### src/rtl/weight_update_unit.sv
// weight_update_unit: applies a stream of float change words to one layer's weight RAM (w += change)
module weight_update_unit #(
  parameter int MAXWEIGHTS = 784,
  parameter int MAXRESULTS = 15,
  parameter int ADDR_W = 14
) (
  input  logic              clk,
  input  logic              rst,
  input  logic              start,
  input  logic [31:0]       n_inputs,
  input  logic [31:0]       n_neurons,
  input  logic [31:0]       change_data,
  input  logic              change_valid,
  output logic              change_ready,
  output logic [ADDR_W-1:0] wmem_addr,
  output logic              wmem_rd_en,
  input  logic [31:0]       wmem_rd_data,
  output logic              wmem_wr_en,
  output logic [31:0]       wmem_wr_data,
  output logic              busy,
  output logic              done,
  output logic              ovf_err,
  output logic [31:0]       upd_count
);
  typedef enum logic [2:0] {IDLE, FETCH, ADD, WRITE, DONE} state_t;
  state_t state;
  logic [31:0] lim_w, lim_n, w_idx, n_idx, chg, nw, nn, sum;
  logic [ADDR_W-1:0] addr, base;
  // IEEE-754 single add, round-to-nearest-even; subnormal inputs and results flush to zero
  function automatic logic [31:0] fadd(input logic [31:0] x, input logic [31:0] y);
    logic [31:0] a, b;
    logic [26:0] ma, mb;
    logic [27:0] s;
    logic [7:0] d;
    logic signed [9:0] e;
    logic [24:0] r;
    logic xn, yn;
    xn = (x[30:23] == 8'hFF) && (x[22:0] != 0);
    yn = (y[30:23] == 8'hFF) && (y[22:0] != 0);
    if (x[30:23] == 8'hFF || y[30:23] == 8'hFF) begin
      if (xn || yn || (x[30:23] == 8'hFF && y[30:23] == 8'hFF && x[31] != y[31])) return 32'h7FC00000;
      return (x[30:23] == 8'hFF) ? x : y;
    end
    a = (x[30:0] >= y[30:0]) ? x : y;
    b = (x[30:0] >= y[30:0]) ? y : x;
    ma = (a[30:23] != 0) ? {1'b1, a[22:0], 3'b0} : '0;
    mb = (b[30:23] != 0) ? {1'b1, b[22:0], 3'b0} : '0;
    d = a[30:23] - b[30:23];
    mb = (d > 8'd26) ? {26'b0, |mb} : ((mb >> d) | {26'b0, |(mb & ~({27{1'b1}} << d))});
    e = $signed({2'b0, a[30:23]});
    if (a[31] == b[31]) begin
      s = {1'b0, ma} + {1'b0, mb};
      if (s[27]) begin
        s = {1'b0, s[27:2], s[1] | s[0]};
        e = e + 10'sd1;
      end
    end else begin
      s = {1'b0, ma - mb};
    end
    if (s == 0) return {a[31] & b[31], 31'b0};
    for (int i = 0; i < 26; i++) begin
      if (!s[26]) begin
        s = s << 1;
        e = e - 10'sd1;
      end
    end
    r = {1'b0, s[26:3]} + {24'b0, s[2] & (s[1] | s[0] | s[3])};
    if (r[24]) begin
      r = r >> 1;
      e = e + 10'sd1;
    end
    if (e >= 10'sd255) return {a[31], 8'hFF, 23'b0};
    if (e <= 10'sd0) return {a[31], 31'b0};
    return {a[31], e[7:0], r[22:0]};
  endfunction
  always_comb begin
    nw = (n_inputs > 32'(MAXWEIGHTS)) ? 32'(MAXWEIGHTS) : n_inputs;
    nn = (n_neurons > 32'(MAXRESULTS)) ? 32'(MAXRESULTS) : n_neurons;
    sum = fadd(wmem_rd_data, chg);
  end
  assign change_ready = (state == FETCH);
  assign wmem_rd_en = change_ready & change_valid;
  assign wmem_wr_en = (state == WRITE);
  assign busy = (state == FETCH) || (state == ADD) || (state == WRITE);
  assign done = (state == DONE);
  assign wmem_addr = addr;
  always_ff @(posedge clk) begin
    if (rst) begin
      state <= IDLE;
      lim_w <= '0;
      lim_n <= '0;
      w_idx <= '0;
      n_idx <= '0;
      chg <= '0;
      addr <= '0;
      base <= '0;
      wmem_wr_data <= '0;
      ovf_err <= 1'b0;
      upd_count <= '0;
    end else begin
      case (state)
        IDLE: if (start) begin
          lim_w <= nw;
          lim_n <= nn;
          w_idx <= '0;
          n_idx <= '0;
          addr <= '0;
          base <= '0;
          upd_count <= '0;
          ovf_err <= 1'b0;
          state <= (nw == 0 || nn == 0) ? DONE : FETCH;
        end
        FETCH: if (change_valid) begin
          chg <= change_data;
          state <= ADD;
        end
        ADD: begin
          // an Inf/NaN sum would poison the weight, so the old value is kept and the error flagged
          wmem_wr_data <= (sum[30:23] == 8'hFF) ? wmem_rd_data : sum;
          if (sum[30:23] == 8'hFF) ovf_err <= 1'b1;
          state <= WRITE;
        end
        WRITE: begin
          upd_count <= upd_count + 1;
          if (w_idx == lim_w - 1 && n_idx == lim_n - 1) begin
            state <= DONE;
          end else if (w_idx == lim_w - 1) begin
            w_idx <= '0;
            n_idx <= n_idx + 1;
            base <= base + ADDR_W'(MAXWEIGHTS);
            addr <= base + ADDR_W'(MAXWEIGHTS);
            state <= FETCH;
          end else begin
            w_idx <= w_idx + 1;
            addr <= addr + 1'b1;
            state <= FETCH;
          end
        end
        default: state <= IDLE;
      endcase
    end
  end
endmodule

### config.mk
export PLATFORM = asap7
export DESIGN_NAME = weight_update_unit
export DESIGN_NICKNAME = d
export VERILOG_FILES = /design/src/rtl/weight_update_unit.sv
export SDC_FILE = /design/constraint.sdc
export NUM_CORES = 2
export LEC_CHECK = 0
export BUFFER_PORTS_ARGS = -buffer_cell BUFx2_ASAP7_75t_R
export CORE_UTILIZATION = 60
export CORNER = BC
export DETAILED_ROUTE_END_ITERATION = 8
export MAX_ROUTING_LAYER = M5
export PLACE_DENSITY = 0.85
export SKIP_LAST_GASP = 1
export SLEW_MARGIN = 20
export SYNTH_ARGS = -nofsm -noshare
export SYNTH_HDL_FRONTEND = slang
export SYNTH_SLANG_ARGS = --single-unit
### constraint.sdc
# times in ps, capacitances in fF
create_clock -name clk -period 1700 [get_ports clk]
set_clock_uncertainty 5 [all_clocks]
set_input_delay 85 -clock clk [delete_from_list [all_inputs] [get_ports clk]]
set_output_delay 85 -clock clk [all_outputs]
set_load 1 [all_outputs]
==> results by group <==
Worst setup path
  – Setup crit end: wmem_wr_data[27]
  – Critical Path RT: between 1500 and 2000 ps
  – Reg2Reg Setup Slack: roughly 23 ps
  – Worst setup startpoint: chg[29]
  – R2R Path End: wmem_wr_data[27]
  – Slowest cell on the critical path: DFFHQNx1
  – Nature of the critical path endpoint: register
  – Critical path class: reg2reg
  – CP max stage delay: 72 ps
  – CP startpoint kind: register
  – Worst EP arrival: around 1700 ps
  – R2R cell count: 53
  – Worst Path Max Fanout: 38
  – RR Startpoint: chg[29]

Global routing
  – First-pass GRT wire length: about 18 mm
  – Vias in the first global route: between 30k and 40k
  – Largest net degree at the start of global routing: a little under 60
  – GRT Total Usage: 0.2005
  – Global route overflow: 0

Timing
  – Final worst-path cycle share: 0.9863
  – RSZ-0062 raised after global routing: false
  – Final worst slack: approximately 23 ps
  – Final slew viol count: 0
  – # setup viols final: 0
  – FMAX: approximately 600 MHz
  – Final hold viol count: 0
  – Worst slew margin: 0.4183
  – Worst Max-Slew Pin Slew: roughly 190 ps
  – Final setup TNS: 0 ps
  – Min Tclk post-route: around 1700 ps

Pwr
  – Worst VDD drop: ~0.0014 V
  – Pwr/cell area: between 2000 and 3000 nW/um2
  – Leakage power: between 300 and 400 nW

Clocking
  – # clock sinks: about 200
  – Max clock buf depth: 3
  – Clock root cell: BUFx8
  – Clock latency on the worst-skew pair: between 60 and 70 ps
  – Clk slew on worst S/H paths: about 18 ps
  – CTS tree: done
  – H-Tree Level Count: 1
  – Num CTS Buffers: 11

Logic synthesis
  – Sequential fraction of the synthesis area: 0.1327
  – Synth Net Count: ~4.0k
  – Syn Std Cell Area: roughly 440 um2
  – Synthesis-stage register bit count: approximately 200
  – Most used DFF post-synth: DFFHQNx1
  – Mapped Avg Cell Area: roughly 0.11 um2
  – Cells after Synth: 3910
  – Post-synth cell types: just under 60
  – Yosys warning count: 1
  – Async SR Flop Fraction: 0

Layout
  – # diodes: 0
  – Area grow syn2layout: 2.627%
  – Nets: between 4k and 5k
  – Most frequent cells in the layout: 341 x AND2x2, 331 x AND3x1, 295 x AO21x1
  – Design Area, Final: 455.6 um2
  – Fill cells: a little under 4k
  – Most common cell after layout, fill and taps aside: AND2x2
  – Share of cells above drive strength 1: 0.3835
  – Layout Utilization: 0.6213

Route
  – Initial DRC count: 1070
  – DR WL/cell: between 2 and 3 um
  – Vias post-DR: ~39k
  – DRC viols: 0
  – Vias per inst: 9.282
  – Routed WL: approximately 12 mm
  – Routed Antenna Nets: 0
  – 1st-pass router iterations: 6

Floorplanning
  – DIE WIDTH: 29.20 um
  – Initial Util: 0.6054
  – Die Footprint: 852.8 um2
  – IO Pins: roughly 220
  – FP Rows: 100
  – Core Region: between 700 and 800 um2
  – Die Y: about 29 um

Job
  – Max-Cap Viols: 0

Placed design
  – Number of I/O port buffers: between 200 and 250
  – GP Congestion: 0.7898
  – Dpl hpwl: 9.341 mm
  – Placement Cell Area: roughly 450 um2
  – Place WS: ~5.1 ps

Hold path
  – Worst Hold Class: in2reg

Outcome
  – Status: finished clean
[through the flow]
step / power (mW) / instances / hold WS [ps]
final: 1.298 / 4201 / 32.32
after global routing: 1.326 / 4201 / 28.54
after CTS: 1.278 / 4197 / 30.65
after detailed placement: 1.158 / 4180 / 39.54
after global placement: 1.153 / 4179 / 39.97
after floorplan: 1.076 / 3910 / 37.81
[registers in the layout, indices dropped and copies added (netlist names)]
name / flops
base: 10
chg: 32
lim_n: 4
lim_w: 10
n_idx: 32
ovf_err: 1
state: 3
upd_count: 32
w_idx: 32
wmem_addr: 14
wmem_wr_data: 32
[what timing repair did]
action / CTS / global route
hold buffers: 0 / 0
resized for setup: 0 / 1
setup buffers: 0 / 3
setup endpoints to repair: 0 / 29
[Yosys cell counts, types with 31 or more instances]
master / n / area share
OA211x2: 150 / 0.039
AND3x1: 331 / 0.065
AO222x2: 32 / 0.013
NOR3x1: 35 / 0.013
BUFx2: 171 / 0.028
NAND3x1: 31 / 0.011
AND2x2: 341 / 0.067
AND4x1: 92 / 0.021
NOR2x1: 172 / 0.034
INVx1: 231 / 0.023
XOR2x2: 83 / 0.030
AND5x1: 34 / 0.0089
DFFHQNx1: 202 / 0.13
OR2x2: 126 / 0.025
XNOR2x2: 165 / 0.060
AO32x1: 43 / 0.011
OR3x1: 238 / 0.047
NAND2x1: 290 / 0.057
OR4x1: 100 / 0.023
AO221x1: 43 / 0.014
MAJx2: 47 / 0.014
AOI21x1: 91 / 0.024
OA21x2: 158 / 0.036
AO22x1: 33 / 0.0098
AO21x1: 295 / 0.058
OAI21x1: 57 / 0.015
[area by class of cell]
cell class	count	area, um2	share of cell area
clock buffers	16	3.864	0.008480
flip-flops and latches	202	58.90	0.1293
inverters	232	10.18	0.02234
repair buffers	252	19.35	0.04246
well taps	251	7.319	0.01606
multi-input cells	3247	356.0	0.7812
clock inverters	1	0.07290	0.0001600
[how the worst min path moves through the flow]
stage	from	to	slack [ps]	depth (start not counted)
floorplan	wmem_addr[0]	wmem_addr[0]	38	1
global placement	wmem_addr[0]	wmem_addr[0]	40	1
detailed placement	wmem_addr[0]	wmem_addr[0]	40	1
CTS	n_inputs[3]	lim_w[3]	31	2
global route	n_inputs[3]	lim_w[3]	29	2
finish	n_inputs[3]	lim_w[3]	32	2
[metal layers]
metal | vias to the layer above | GRT usage | share of wire | wire, um
M1 | 14371 | - | - | -
M2 | 20671 | 0.3701 | 0.33 | 3885
M3 | 3572 | 0.3181 | 0.49 | 5671
M4 | 378 | 0.03727 | 0.15 | 1779
M5 | 0 | 0.01926 | 0.026 | 305
M6 | 0 | - | 0 | 0
M7 | - | - | 0 | 0
[worst max-delay path: cells and delay by family, from the launching register on]
family,cells,cell delay (ps)
DFF,1,72
AOI/OAI and AO/OA,18,506
and+or+nand+nor,24,693
buffers and inverters,6,144
xor gates and xnor gates,5,173
[report_power, final]
| part | switching [mW] | total (mW) | internal [mW] | leakage (nW) |
|---|---|---|---|---|
| Clock | 0.0608 | 0.124 | 0.0629 | 3.79 |
| Combinational | 0.542 | 0.978 | 0.436 | 282 |
| Sequential | 0.00869 | 0.196 | 0.188 | 33.2 |
| Total | 0.612 | 1.30 | 0.686 | 319 |
[cells by family (layout without fill, tap and decap cells)]
group                      Yosys count  count (layout)  synth area share
AOI/OAI and AO/OA                 1096            1097            0.3036
and+or+nand+nor                   1844            1844            0.3895
buffers and inverters              462             501           0.06614
adders and majority gates           51              51           0.01573
DFF                                202             202            0.1327
xor gates and xnor gates           255             255           0.09235
No activity file was read; power rests on OpenSTA's default activity.
